`src/rtl/alu2_wb.sv`:
```
// rtl/alu2_wb.sv - alu2 writeback stage: 2-entry in-order retire buffer, flag register, optional forwarding (ALU2_WB_FWD_EN)
module alu2_wb #(
    parameter int WIDTH = 32,
    parameter int RIDX  = 4
) (
    input  logic             clk,
    input  logic             reset,
    input  logic             in_valid,
    output logic             in_ready,
    input  logic [WIDTH-1:0] in_res,
    input  logic [7:0]       in_fo,
    input  logic             in_wb_en,
    input  logic             in_flag_en,
    input  logic [RIDX-1:0]  in_dst,
    input  logic             rf_stall,
    output logic             rf_we,
    output logic [RIDX-1:0]  rf_waddr,
    output logic [WIDTH-1:0] rf_wdata,
    output logic [7:0]       flags,
    input  logic [RIDX-1:0]  q_d_idx,
    input  logic [RIDX-1:0]  q_b_idx,
    output logic             fwd_d_hit,
    output logic [WIDTH-1:0] fwd_d_data,
    output logic             fwd_b_hit,
    output logic [WIDTH-1:0] fwd_b_data,
    output logic             busy
);

    logic [1:0]       r_count;
    logic             r_head;
    logic             r_tail;
    logic [1:0]       r_valid;
    logic [1:0]       r_wb;
    logic [1:0]       r_fe;
    logic [WIDTH-1:0] r_res [2];
    logic [7:0]       r_fo  [2];
    logic [RIDX-1:0]  r_dst [2];
    logic [7:0]       r_flags;
    logic [RIDX-1:0]  r_last_waddr;
    logic [WIDTH-1:0] r_last_wdata;

    logic w_full;
    logic w_accept;
    logic w_head_wr;
    logic w_retire;

    assign w_full    = (r_count == 2'd2);
    assign w_accept  = in_valid && !w_full;
    // A head without a register write never waits on the register file.
    assign w_head_wr = r_valid[r_head] && r_wb[r_head];
    assign w_retire  = r_valid[r_head] && (!r_wb[r_head] || !rf_stall);

    assign in_ready = !w_full;
    assign busy     = (r_count != 2'd0);
    assign rf_we    = w_head_wr;
    // Address/data keep the last written values whenever no write is presented.
    assign rf_waddr = w_head_wr ? r_dst[r_head] : r_last_waddr;
    assign rf_wdata = w_head_wr ? r_res[r_head] : r_last_wdata;

    // Buffer storage, pointers, occupancy and the committed flag register.
    always_ff @(posedge clk or negedge reset) begin
        if (!reset) begin
            r_count      <= 2'd0;
            r_head       <= 1'b0;
            r_tail       <= 1'b0;
            r_valid      <= 2'b00;
            r_wb         <= 2'b00;
            r_fe         <= 2'b00;
            r_flags      <= 8'h00;
            r_last_waddr <= '0;
            r_last_wdata <= '0;
            for (int i = 0; i < 2; i++) begin
                r_res[i] <= '0;
                r_fo[i]  <= 8'h00;
                r_dst[i] <= '0;
            end
        end else begin
            if (w_accept) begin
                r_res[r_tail]   <= in_res;
                r_fo[r_tail]    <= in_fo;
                r_dst[r_tail]   <= in_dst;
                r_wb[r_tail]    <= in_wb_en;
                r_fe[r_tail]    <= in_flag_en;
                r_valid[r_tail] <= 1'b1;
                r_tail          <= ~r_tail;
            end
            // Accept and retire never touch the same slot: that would need count 0 or 2.
            if (w_retire) begin
                r_valid[r_head] <= 1'b0;
                r_head          <= ~r_head;
                if (r_fe[r_head]) begin
                    r_flags <= r_fo[r_head];
                end
                if (r_wb[r_head]) begin
                    r_last_waddr <= r_dst[r_head];
                    r_last_wdata <= r_res[r_head];
                end
            end
            case ({w_accept, w_retire})
                2'b10:   r_count <= r_count + 2'd1;
                2'b01:   r_count <= r_count - 2'd1;
                default: r_count <= r_count;
            endcase
        end
    end

`ifdef ALU2_WB_FWD_EN
    logic w_old;
    logic w_new;

    // Slot at tail is the older entry (only valid when full); the other slot is the newest.
    assign w_old = r_tail;
    assign w_new = ~r_tail;

    // Newest pending value wins: evaluate the older slot first, then let the newer override.
    always_comb begin
        fwd_d_hit  = 1'b0;
        fwd_d_data = '0;
        fwd_b_hit  = 1'b0;
        fwd_b_data = '0;
        flags      = r_flags;
        if (r_valid[w_old] && r_wb[w_old] && (r_dst[w_old] == q_d_idx)) begin
            fwd_d_hit  = 1'b1;
            fwd_d_data = r_res[w_old];
        end
        if (r_valid[w_old] && r_wb[w_old] && (r_dst[w_old] == q_b_idx)) begin
            fwd_b_hit  = 1'b1;
            fwd_b_data = r_res[w_old];
        end
        if (r_valid[w_old] && r_fe[w_old]) begin
            flags = r_fo[w_old];
        end
        if (r_valid[w_new] && r_wb[w_new] && (r_dst[w_new] == q_d_idx)) begin
            fwd_d_hit  = 1'b1;
            fwd_d_data = r_res[w_new];
        end
        if (r_valid[w_new] && r_wb[w_new] && (r_dst[w_new] == q_b_idx)) begin
            fwd_b_hit  = 1'b1;
            fwd_b_data = r_res[w_new];
        end
        if (r_valid[w_new] && r_fe[w_new]) begin
            flags = r_fo[w_new];
        end
    end
`else
    // Without forwarding the upstream stalls on dependencies, so only committed state is shown.
    always_comb begin
        fwd_d_hit  = 1'b0;
        fwd_d_data = '0;
        fwd_b_hit  = 1'b0;
        fwd_b_data = '0;
        flags      = r_flags;
    end
`endif

endmodule
```
`config.mk`:
```
export PLATFORM = ihp-sg13g2
export DESIGN_NAME = alu2_wb
export DESIGN_NICKNAME = d
export VERILOG_FILES = /design/src/rtl/alu2_wb.sv
export SDC_FILE = /design/constraint.sdc
export NUM_CORES = 1
export LEC_CHECK = 0
export ABC_CLOCK_PERIOD_IN_PS = 2240
export BUFFER_PORTS_ARGS = -buffer_cell sg13g2_buf_1
export CORE_ASPECT_RATIO = 0.7
export CORE_UTILIZATION = 40
export DETAILED_ROUTE_END_ITERATION = 10
export HOLD_SLACK_MARGIN = 0.06
export PLACE_DENSITY_LB_ADDON = 0.1
export SYNTH_ARGS = -nofsm -noshare
export SYNTH_HDL_FRONTEND = slang
export SYNTH_SLANG_ARGS = --single-unit
```
`constraint.sdc`:
```
create_clock -name clk -period 2.24 [get_ports clk]
set_clock_uncertainty 0.2 [all_clocks]
set_input_delay 0.336 -clock clk [delete_from_list [all_inputs] [get_ports clk]]
set_output_delay 0.336 -clock clk [all_outputs]
set_load 0.01 [all_outputs]
```
Word-level counts from Yosys, hierarchy flattened --
Index checks and enable logic that the tools add are counted.
Word-level totals: bits in registers 142, input bits 58, output and inout port bits 113, word-level logic and storage cells 83
Cells by class: add/subtract/negate cells 2, magnitude comparators 7, eq/ne operators 3, muxes and demuxes 35, bitwise logic cells 7, reductions and logical operators 14
Operators with widths (count):
- $mux 32 | 5
- $bwmux 64 | 1
- $demux 32 s1 | 1
- $mux 8 | 4
- $mux 4 | 5
- $bwmux 16 | 1
- $bwmux 8 | 1
- $demux 8 s1 | 1
- $mux 1 | 8
- $logic_and 1x1->1 | 6
- $bwmux 2 | 2
- $demux 4 s1 | 1
- $eq 2x2->1 const B | 2
- $ge 2x2->1 const B | 2
- $lt 1x2->1 const B | 2
- $mux 2 | 2
- $not 1->2 | 2
- $pmux 2 s2 | 1
- $reduce_and 2->1 | 2
- $reduce_bool 2->1 | 2
- $logic_not 1->1 | 3
- $add 2x1->2 const B | 1
- $and 2x2->2 | 1
- $demux 1 s1 | 2
- 8 further kinds | 10

Longest topological paths before layout --
Gate-level depths: netlist of run 1.
depth after elaboration 8, depth in mapped cells 7, gate-level depth less buffers 5

Worst setup path before layout of run 1 --
No wires, ideal clock.
path kind register -> output, from reg r_head, to out rf_wdata[22], data arrival time 0.816 ns, required time 1.704 ns, setup slack 0.888 ns, stages on the path, launching flop included 7, path buffers 3, cells stage by stage dfrbpq_1 > buf_8 > nand3_1 > o21ai_1 > buf_4 > buf_8 > mux2_1
Between the ends: elaborated cells on any way between the ends 10, those cells by class mux: 8; bitwise: 1; reduce/logical: 1
RTL lines:
- start, declared | line 30 | logic r_head;
- start signal, assigned | line 90 | r_head <= ~r_head;
- $mux 1 (not written as such) (2 in a row) | line 50 | assign w_head_wr = r_valid[r_head] && r_wb[r_head];
- $logic_and 1x1->1 (*) | line 50
- net rf_we | line 16 | output logic rf_we,
- $mux 32 (*) | line 58 | assign rf_wdata = w_head_wr ? r_res[r_head] : r_last_wdata;
- end, declared | line 18 | output logic [WIDTH-1:0] rf_wdata,
The timed path passes the listed nets; every way through them passes the cells marked *. The select of a mux whose other input is x is not followed.

Worst setup path after layout of run 1 --
from reg r_head, to out rf_wdata[29]
Between the ends: longest elaborated chain between the ends 5, elaborated cells on any way between the ends 10, those cells by class mux: 8; bitwise: 1; reduce/logical: 1
RTL lines (line):
- $not 1->2 (not written as such) | 58
- $mux 32 (not written as such) (3 in a row) | 58
- $mux 32 (*) | 58
Every way passes the cells marked *; elsewhere a longest branch is shown, timed or not. The select of a mux whose other input is x is not followed.

==> qor.yml, run 1 <==
clock_tree:
  clockBufferDepth: 3
  cts_tree: "done"
  cts_inserted_buffers: 49
  h-tree-depth: 5
  cts_sinks: 142
  clkLatencyLatePin_ns: 0.37
  cts-root-buf: "buf_8"
  path_clk_slew_ns: 0.03
critical_path:
  critPathKind: "register to output pin"
  slowest_delay_ns: 0.24
  slowest_stage: "dfrbpq_2"
  crit_path_end_kind: "output pin"
  crit_family: "buffers and inverters"
  reg2reg_slack_ns: 0.44
  worstPathMaxFanout: 8
  crit_path_cell_trace: "buf_2 > buf_2 > buf_4 > mux2_1 > mux2_1 > buf_1"
  critPathArrivalTime_ns: 1.50
  crit_required_ns: 1.70
  startpoint_type: "register"
  critical_path_buf_inv_count: 4
timing:
  final.setup.tns_ns: 0
  hold_ws_ns: 0.0868
  setup_viol: 0
  finalMaxSlewViolations: 0
  worst_pin_slew_ns: 0.288
  fin_ws_ns: 0.200
  timing.fmax_ghz: 0.490
  rsz0062_at_grt: "no"
  period_share_pct: 91.1
  period_needed_ns: 2.04
  hold_viol_final: 0
  slew_headroom_pct: 88.5
  drv_fanout: 1
pwr:
  peakVddDrop_uv: 7650
  leakage_nw: 1040
  power.density_nw_per_um2: 796
floorplanning:
  tapCellCount: 0
  die_x_um: 244
  coreArea_um2: 29900
  ios: 171
  start_util_pct: 40.8
  fp.dieH_um: 181
  dieArea_um2: 44200
  row_count: 38
place:
  placement.io_buffers: 96
  gp_congestion: 0.498
  dpl_worst_slack_ns: 0.180
  dpl.hpwl_mm: 16.5
  dp.cells: 613
grt:
  grt_pass1_wl_mm: 34.9
  busiest_layer: "Metal2"
  grt_max_degree: 17
  grt_pass1_vias: 4746
  track_usage_pct: 6.87
  grt.metal4_usage_pct: 0
  grt_antenna_before_repair: 0
  grtUsagemetal3_pct: 11.2
  metal2_usage_pct: 16.8
  grt_overflow: 0
drt:
  drt_pass1_iterations: 4
  drtIter0Drc: 127
  remaining_drc_errors: 0
  vias: 3968
  wl_mm: 22.5
  vias_per_cell: 5.47
  ant_nets: 0
  drt-wirelength-per-cell_um: 31.0
synthesis:
  synth-seq-cells: 142
  ys_seq_area_share_pct: 57.0
  ys.warnings.count: 1
  syn_area_um2: 12200
  netlist_instances: 483
  synth_cell_types: 24
  synth_area_per_cell_um2: 25.3
layout:
  final_cells: 726
  areaGrowthSynthToFinish_pct: 25.4
  drive_gt1_share_pct: 9.78
  num_antenna_cells: 0
  nNetsFinal: 772
worst_hold_path:
  hp-class: "primary input to async pin"
flow_run:
  max_cap_viol_count: 0
outcome:
  status: "finished with violations"
  violations: "max-fanout violations"
area by class of cell:
type,count,area (µm²)
inverter,3,18.1
timing repair buffer,207,2030
clock buffer,49,1500
sequential,142,6960
tie,66,479
multi-input combinational,245,4240
fill,1605,14600
clock inverter,14,76.2
sequential cells by signal, indices dropped and copies added, names as in the netlist, 4 cells and up:
register	cells
r_dst	8
r_fo	16
flags	8
r_res	64
r_last_waddr	4
r_last_wdata	32
report_power, final:
group	switching [mW]	internal [mW]	total (mW)
clock	0.920	2.13	3.05
combinational	1.39	2.10	3.48
sequential	0.432	5.22	5.65
cell usage after synthesis:
cell type / count / area, µm²
nand3_1: 2 / 18.1
a22oi_1: 2 / 21.7
nand2_1: 4 / 29.0
nor3_2: 1 / 16.3
mux2_1: 218 / 3960
buf_2: 6 / 54.4
tielo: 1 / 7.26
nor2b_2: 2 / 25.4
a21oi_1: 2 / 18.1
and2_1: 3 / 27.2
buf_16: 1 / 45.4
xor2_1: 1 / 14.5
or2_1: 1 / 9.07
xnor2_1: 3 / 43.5
a221oi_1: 1 / 14.5
buf_1: 67 / 486
dfrbpq_1: 142 / 6960
nor2_1: 3 / 21.8
a21o_1: 1 / 12.7
o21ai_1: 1 / 9.07
inv_1: 2 / 10.9
buf_4: 3 / 43.5
buf_8: 15 / 354
inv_2: 1 / 7.26
logic make-up after synthesis:
kind of cell | share of synthesized area, %
AOI/OAI and AO/OA | 0.624
xor gates and xnor gates | 0.476
other | 0.0595
muxes | 32.4
DFF | 57.0
buffers and inverters | 8.21
and+or+nand+nor | 1.20
metrics by stage:
stage	power, mW	area, µm²	utilization, %
2_1_floorplan	8.33	12700	-
3_3_place_gp	9.08	12900	43.2
3_5_place_dp	9.14	12900	43.2
4_1_cts	12.3	15300	51.1
5_1_grt	12.8	15300	51.2
6_report	12.2	15300	51.2
timing repair:
action / in CTS / in global routing
pin swaps: 1 / 0
gates resized for setup: 3 / 2
setup endpoints to repair: 35 / 8
setup buffers: 3 / 0
hold buffers: 47 / 0
hold endpoints to repair: 93 / 0
cells in the final DEF, fill, tap and decap left out, types with 2 or more instances in the layout:
| master | n |
|---|---|
| dfrbpq_1 | 141 |
| buf_4 | 3 |
| buf_8 | 37 |
| and2_1 | 3 |
| nand2_1 | 4 |
| tielo | 66 |
| buf_1 | 143 |
| nand3_1 | 2 |
| dlygate4sd3_1 | 47 |
| mux2_1 | 218 |
| inv_1 | 16 |
| xnor2_1 | 3 |
| buf_2 | 10 |
| a21oi_1 | 2 |
| nor2_1 | 3 |
| nor2b_2 | 2 |
| buf_16 | 16 |
| a22oi_1 | 2 |
per-layer routing:
metal | vias up | wire [µm]
Metal5 | - | 0
Metal3 | 7 | 9750
Metal4 | 0 | 14
Metal2 | 1805 | 12800
Metal1 | 2156 | -
worst register-to-register path, stage delays in order, from the launching register on:
cell,delay [ns]
dfrbpq_2,0.24
nand3_1,0.09
o21ai_1,0.06
buf_1,0.12
buf_1,0.15
nor2b_2,0.32
buf_8,0.17
buf_4,0.14
mux2_1,0.18
path summary, 6_finish.rpt:
check,startpoint,endpoint,cells past startpoint
setup / recovery,r_head$_DFFE_PN0P_,rf_wdata[29],6
hold / removal,reset,r_res[59]$_DFFE_PN0P_,1
setup reg to reg,r_head$_DFFE_PN0P_,r_last_wdata[22]$_DFFE_PN0P_,8
hold reg to reg,r_tail$_DFFE_PN0P_,r_tail$_DFFE_PN0P_,1
max in group asynchronous,reset,r_res[8]$_DFFE_PN0P_,4
min in group clk,r_tail$_DFFE_PN0P_,r_tail$_DFFE_PN0P_,1
Note: power is estimated with default switching activity, not from simulation.
==> inputs of run 2 (changes only) <==
CORE_ASPECT_RATIO = 2   (was 0.7)
GPL_TIMING_DRIVEN = 0   (was not set)
==> run 2 against run 1 <==
Compared with the run above:
- the flow still finishes with violations (max-fanout violations)
- critical endpoint is now rf_wdata[30]
- worst hold slack gained 0.027 ns
- largest power group unchanged
- setup slack worse by 0.097 ns
- via count up 11%
==> qor.yml, run 2 (synthesis gave the netlist of run 1 again) <==
outcome:
  status: "finished with violations"
  violations: "max-fanout violations"
pwr:
  power.clock.fraction_pct: 24.4
  p_int_mw: 9.69
  power_frac_comb_pct: 30.7
  swShare_pct: 22.8
  peakVddDrop_uv: 6600
  leakage_nw: 997
  power.net_switching_mw: 2.86
  power.density_nw_per_um2: 778
  seqPwrFrac_pct: 45.0
timing:
  fin_ws_ns: 0.103
  period_needed_ns: 2.14
  setup_viol: 0
  period_share_pct: 95.4
  slew_headroom_pct: 85.9
  worst_pin_slew_ns: 0.354
  drv_fanout: 1
  hold_viol_final: 0
  timing.fmax_ghz: 0.468
  finalMaxSlewViolations: 0
layout:
  final_cell_area_um2: 16100
  regMostFlops: "r_res"
  largest_register_ffs: 64
  drive_gt1_share_pct: 10.8
  nNetsFinal: 850
  top_regs: "r_res: 64 flops, r_last_wdata: 32 flops, r_fo: 16 flops"
  layout_common_cells: "mux2_1 (218), buf_1 (204), dfrbpq_1 (142), tielo (66), buf_8 (48)"
  mostFrequentLayoutCell: "mux2_1"
  num_antenna_cells: 0
  areaGrowthSynthToFinish_pct: 32.2
clock_tree:
  cts-root-buf: "buf_8"
  clkLatencyLatePin_ns: 0.37
  clockBufferDepth: 3
  cts_tree: "done"
  cts_sinks: 142
  cts_inserted_buffers: 49
  path_clk_slew_ns: 0.03
  h-tree-depth: 5
critical_path:
  crit_path_end_kind: "output pin"
  r2r_start: "r_head$_DFFE_PN0P_"
  crit_required_ns: 1.70
  worstPathMaxFanout: 8
  critPathArrivalTime_ns: 1.60
  critPathKind: "register to output pin"
  startpoint_type: "register"
  slowest_stage: "mux2_1"
  crit_path_cell_trace: "buf_8 > buf_16 > buf_2 > buf_2 > buf_2 > mux2_1 > mux2_1 > buf_1"
  startpoint: "r_head$_DFFE_PN0P_"
  cp_common_cell: "buf_2"
  slowest_delay_ns: 0.21
drt:
  drt-wirelength-per-cell_um: 30.6
  drt_pass1_iterations: 4
  ant_nets: 0
  vias: 4394
  wl_mm: 24.6
  vias_per_cell: 5.47
  drtIter0Drc: 134
  remaining_drc_errors: 0
grt:
  track_usage_pct: 7.49
  grt_antenna_before_repair: 0
  grt_overflow: 0
  grt_pass1_vias: 5116
  grt_max_degree: 17
  grt_pass1_wl_mm: 37.3
flow_run:
  max_cap_viol_count: 0
worst_hold_path:
  hp-class: "register to register"
  min-delay-start: "r_res[12]$_DFFE_PN0P_"
floorplanning:
  dieArea_um2: 44700
  fp.dieH_um: 282
  coreArea_um2: 29700
  start_util_pct: 41.0
  die_x_um: 159
  ios: 171
  row_count: 64
  tapCellCount: 0
place:
  dpl_worst_slack_ns: 0.0449
  placement.io_buffers: 96
  dpl.hpwl_mm: 18.6
  gp_congestion: 0.582
  placed_cell_area_um2: 13700
==> run 2: cell count changes in the layout (fill, tap and decap cells not counted), sizes merged <==
cell  delta
buf     +78
==> run 2: final timing paths <==
kind | cells after the start | slack (ns) | to
setup reg to reg | 10 | 0.27 | r_last_wdata[18]$_DFFE_PN0P_
hold / removal | 1 | 0.11 | r_res[12]$_DFFE_PN0P_
max in group asynchronous | 6 | 0.60 | r_fo[1]$_DFFE_PN0P_
min in group asynchronous | 2 | 0.21 | r_res[59]$_DFFE_PN0P_
hold reg to reg | 1 | 0.11 | r_res[12]$_DFFE_PN0P_
setup / recovery | 8 | 0.10 | rf_wdata[30]
==> run 2: final cells by class <==
cell class	count	area [µm²]
sequential	142	6960
clock buffer	49	1500
multi-input combinational	245	4240
fill	1520	13600
tie	66	479
inverter	3	18.1
timing repair buffer	193	1880
clock inverter	14	76.2
buffer	92	983
==> run 2: power by group through the flow <==
| stage | logic [mW] | clock network (mW) | registers (mW) |
|---|---|---|---|
| 5_1_grt | 4.19 | 3.22 | 5.74 |
| 4_1_cts | 3.90 | 3.09 | 5.65 |
| 2_1_floorplan | 2.79 | 0 | 5.54 |
| 3_5_place_dp | 3.79 | 0 | 5.67 |
| 3_3_place_gp | 3.58 | 0 | 5.66 |
| 6_report | 3.85 | 3.06 | 5.64 |
==> run 2: worst max-delay path, delay by kind of cell (launching register included) <==
family	cells	cell delay, ns
flops	1	0.19
buf+inv	6	0.73
mux	2	0.33
==> run 2: per-layer routing <==
metal	up-vias	wire (µm)	global-route usage, %
Metal1	2322	-	-
Metal2	2052	13000	18.5
Metal3	18	11500	12.2
Metal4	2	74	0
Metal5	-	9	0
==> run 2: repair_timing <==
action,CTS,global route
resized for setup,12,3
endpoints found under the hold margin,93,0
setup endpoints to repair,29,22
setup buffers,0,2
pin swaps,0,1
hold buffers,47,0
gates cloned,0,0
==> run 2: metrics by stage <==
stage	power (mW)	setup TNS, ns	hold WS (ns)	util (%)	instances
after floorplan	8.33	0	0.0810	-	548
after CTS	12.6	0	0.102	54.2	802
after global routing	13.1	-0.00697	0.121	54.3	804
after detailed placement	9.46	0	0.109	46.1	692
after global placement	9.25	-251.06	0.0924	45.0	644
final	12.5	0	0.114	54.3	804
==> inputs of run 3 (changes only) <==
CORE_MARGIN = 24   (was not set)
==> run 3 against run 2 <==
Compared with the run above:
- the flow still finishes with violations (max-fanout violations)
- cell area is essentially flat
- sequential share of layout area is essentially flat
- routed wire length grew 3.7%
- via count shrank 1.1%
- critical path depth is the same
- sequential cell count is the same
- sequential power is essentially flat
- die area grew 13%
- first-iteration DRC count grew 12%
- fmax grew 0.66%
- utilization shrank 0.26 points
- critical path type unchanged
==> qor.yml, run 3 (synthesis gave the netlist of run 1 again) <==
grt:
  grt_pass1_vias: 5232
  grt_pass1_wl_mm: 38.4
  grt_antenna_before_repair: 0
  grt_max_degree: 17
  track_usage_pct: 6.97
  grt_overflow: 0
critical_path:
  regToRegEndpoint: "r_fo[3]$_DFFE_PN0P_"
  slowest_delay_ns: 0.21
  worstPathMaxFanout: 8
  crit_path_end_kind: "output pin"
  r2r_start: "r_count[1]$_DFFE_PN0P_"
  slowest_stage: "mux2_1"
  cp_common_cell: "buf_2"
  reg2reg_depth: 9
  crit_required_ns: 1.70
  crit_path_cell_trace: "buf_8 > buf_16 > buf_2 > buf_2 > buf_2 > mux2_1 > mux2_1 > buf_1"
  critPathKind: "register to output pin"
  reg2reg_slack_ns: 0.32
  critPathArrivalTime_ns: 1.59
  startpoint_type: "register"
timing:
  slew_headroom_pct: 85.5
  worst_pin_slew_ns: 0.364
  drv_fanout: 1
  period_needed_ns: 2.12
  setup_viol: 0
  period_share_pct: 94.8
  timing.fmax_ghz: 0.471
  hold_viol_final: 0
  finalMaxSlewViolations: 0
  rsz0062_at_grt: "no"
floorplanning:
  ios: 171
  coreArea_um2: 29800
  start_util_pct: 40.9
  row_count: 64
  die_x_um: 172
  tapCellCount: 0
  fp.dieH_um: 295
  dieArea_um2: 50600
drt:
  ant_nets: 0
  vias: 4347
  drtIter0Drc: 150
  drt-wirelength-per-cell_um: 31.8
  vias_per_cell: 5.43
  remaining_drc_errors: 0
  wl_mm: 25.5
  drt_pass1_iterations: 4
layout:
  layout_common_cells: "mux2_1 (218), buf_1 (200), dfrbpq_1 (142), tielo (66), buf_8 (49)"
  areaGrowthSynthToFinish_pct: 32.1
  drive_gt1_share_pct: 10.9
  top_regs: "r_res: 64 flops, r_last_wdata: 32 flops, r_fo: 16 flops"
  final_cells: 800
  nNetsFinal: 846
  mostFrequentLayoutCell: "mux2_1"
  largest_register_ffs: 64
  regMostFlops: "r_res"
  num_antenna_cells: 0
pwr:
  leakage_nw: 1000
  seqPwrFrac_pct: 44.9
  power.density_nw_per_um2: 779
  power.clock.fraction_pct: 24.3
  p_int_mw: 9.70
  power_frac_comb_pct: 30.8
  power.net_switching_mw: 2.86
  total_power_mw: 12.6
  peakVddDrop_uv: 13100
  swShare_pct: 22.8
clock_tree:
  clkLatencyLatePin_ns: 0.37
  h-tree-depth: 5
  clockBufferDepth: 3
  cts_inserted_buffers: 49
  cts-root-buf: "buf_8"
  path_clk_slew_ns: 0.03
  cts_tree: "done"
  cts_sinks: 142
outcome:
  status: "finished with violations"
  violations: "max-fanout violations"
place:
  dp.cells: 690
  placement.io_buffers: 96
  dpl.hpwl_mm: 19.5
  gp_congestion: 0.551
worst_hold_path:
  min-delay-start: "r_tail$_DFFE_PN0P_"
  hold_depth: 1
  hp-class: "register to register"
  hold_path_end: "r_tail$_DFFE_PN0P_"
flow_run:
  max_cap_viol_count: 0
run 3: changes by cell type in the layout (fill, tap and decap cells not counted), sizes merged:
cell / before / now
buf: 287 / 283
run 3: layout make-up:
cell class              count  area, µm²
fillers                  1540      13700
flip-flops and latches    142       6960
multi-input cells         245       4240
repair buffers            189       1860
clock buffers              49       1500
plain buffers              92        983
tie cells                  66        479
clock inverters            14       76.2
inverters                   3       18.1
run 3: layer usage:
| layer | up-vias | track usage, % | routed length, µm | part of all wire [%] |
|---|---|---|---|---|
| Metal1 | 2323 | - | - | - |
| Metal2 | 2022 | 16.6 | 13400 | 53 |
| Metal3 | 2 | 11.8 | 12000 | 47 |
| Metal4 | 0 | 0 | 7 | 0.027 |
| Metal5 | - | 0 | 0 | 0 |
run 3: timing repair:
action,in CTS,in global routing
setup endpoints to repair,29,27
cloned,0,0
setup buffers,0,0
hold buffers,47,0
pin swaps,0,1
hold endpoints to repair,93,0
gates resized for setup,11,6
run 3: power groups by stage:
stage	clock network (mW)	logic, mW	registers (mW)
floorplan	0	2.79	5.54
global placement	0	3.63	5.66
detailed placement	0	3.82	5.67
CTS	3.09	3.91	5.65
global route	3.22	4.23	5.74
finish	3.05	3.86	5.64
run 3: stage by stage:
step | util, % | hold slack [ns] | setup WS (ns) | setup TNS, ns | area (µm²)
floorplan | - | 0.0810 | 0.888 | 0 | 12700
CTS | 53.9 | 0.107 | 0.00475 | 0 | 16100
detailed placement | 45.9 | 0.106 | 0.0379 | 0 | 13700
finish | 54.0 | 0.105 | 0.117 | 0 | 16100
global placement | 44.8 | 0.0921 | -1.86 | -251.00 | 13400
global route | 54.0 | 0.123 | 0.000702 | 0 | 16100
run 3: worst max path at each step:
stage	endpoint	start	slack, ns	depth (start not counted)
global placement	r_res[25]$_DFFE_PN0P_	reset	-1.86	1
global route	rf_wdata[28]	r_valid[0]$_DFF_PN0_	0.0007	8
detailed placement	rf_wdata[28]	r_valid[0]$_DFF_PN0_	0.04	8
floorplan	rf_wdata[22]	r_head$_DFFE_PN0P_	0.89	6
finish	rf_wdata[30]	r_head$_DFFE_PN0P_	0.12	8
CTS	rf_wdata[20]	r_valid[0]$_DFF_PN0_	0.005	8
run 3: critical path, delay by kind of cell (launching register included):
family,cells,cell delay (ns)
buf+inv,6,0.71
mux,2,0.33
flops,1,0.19
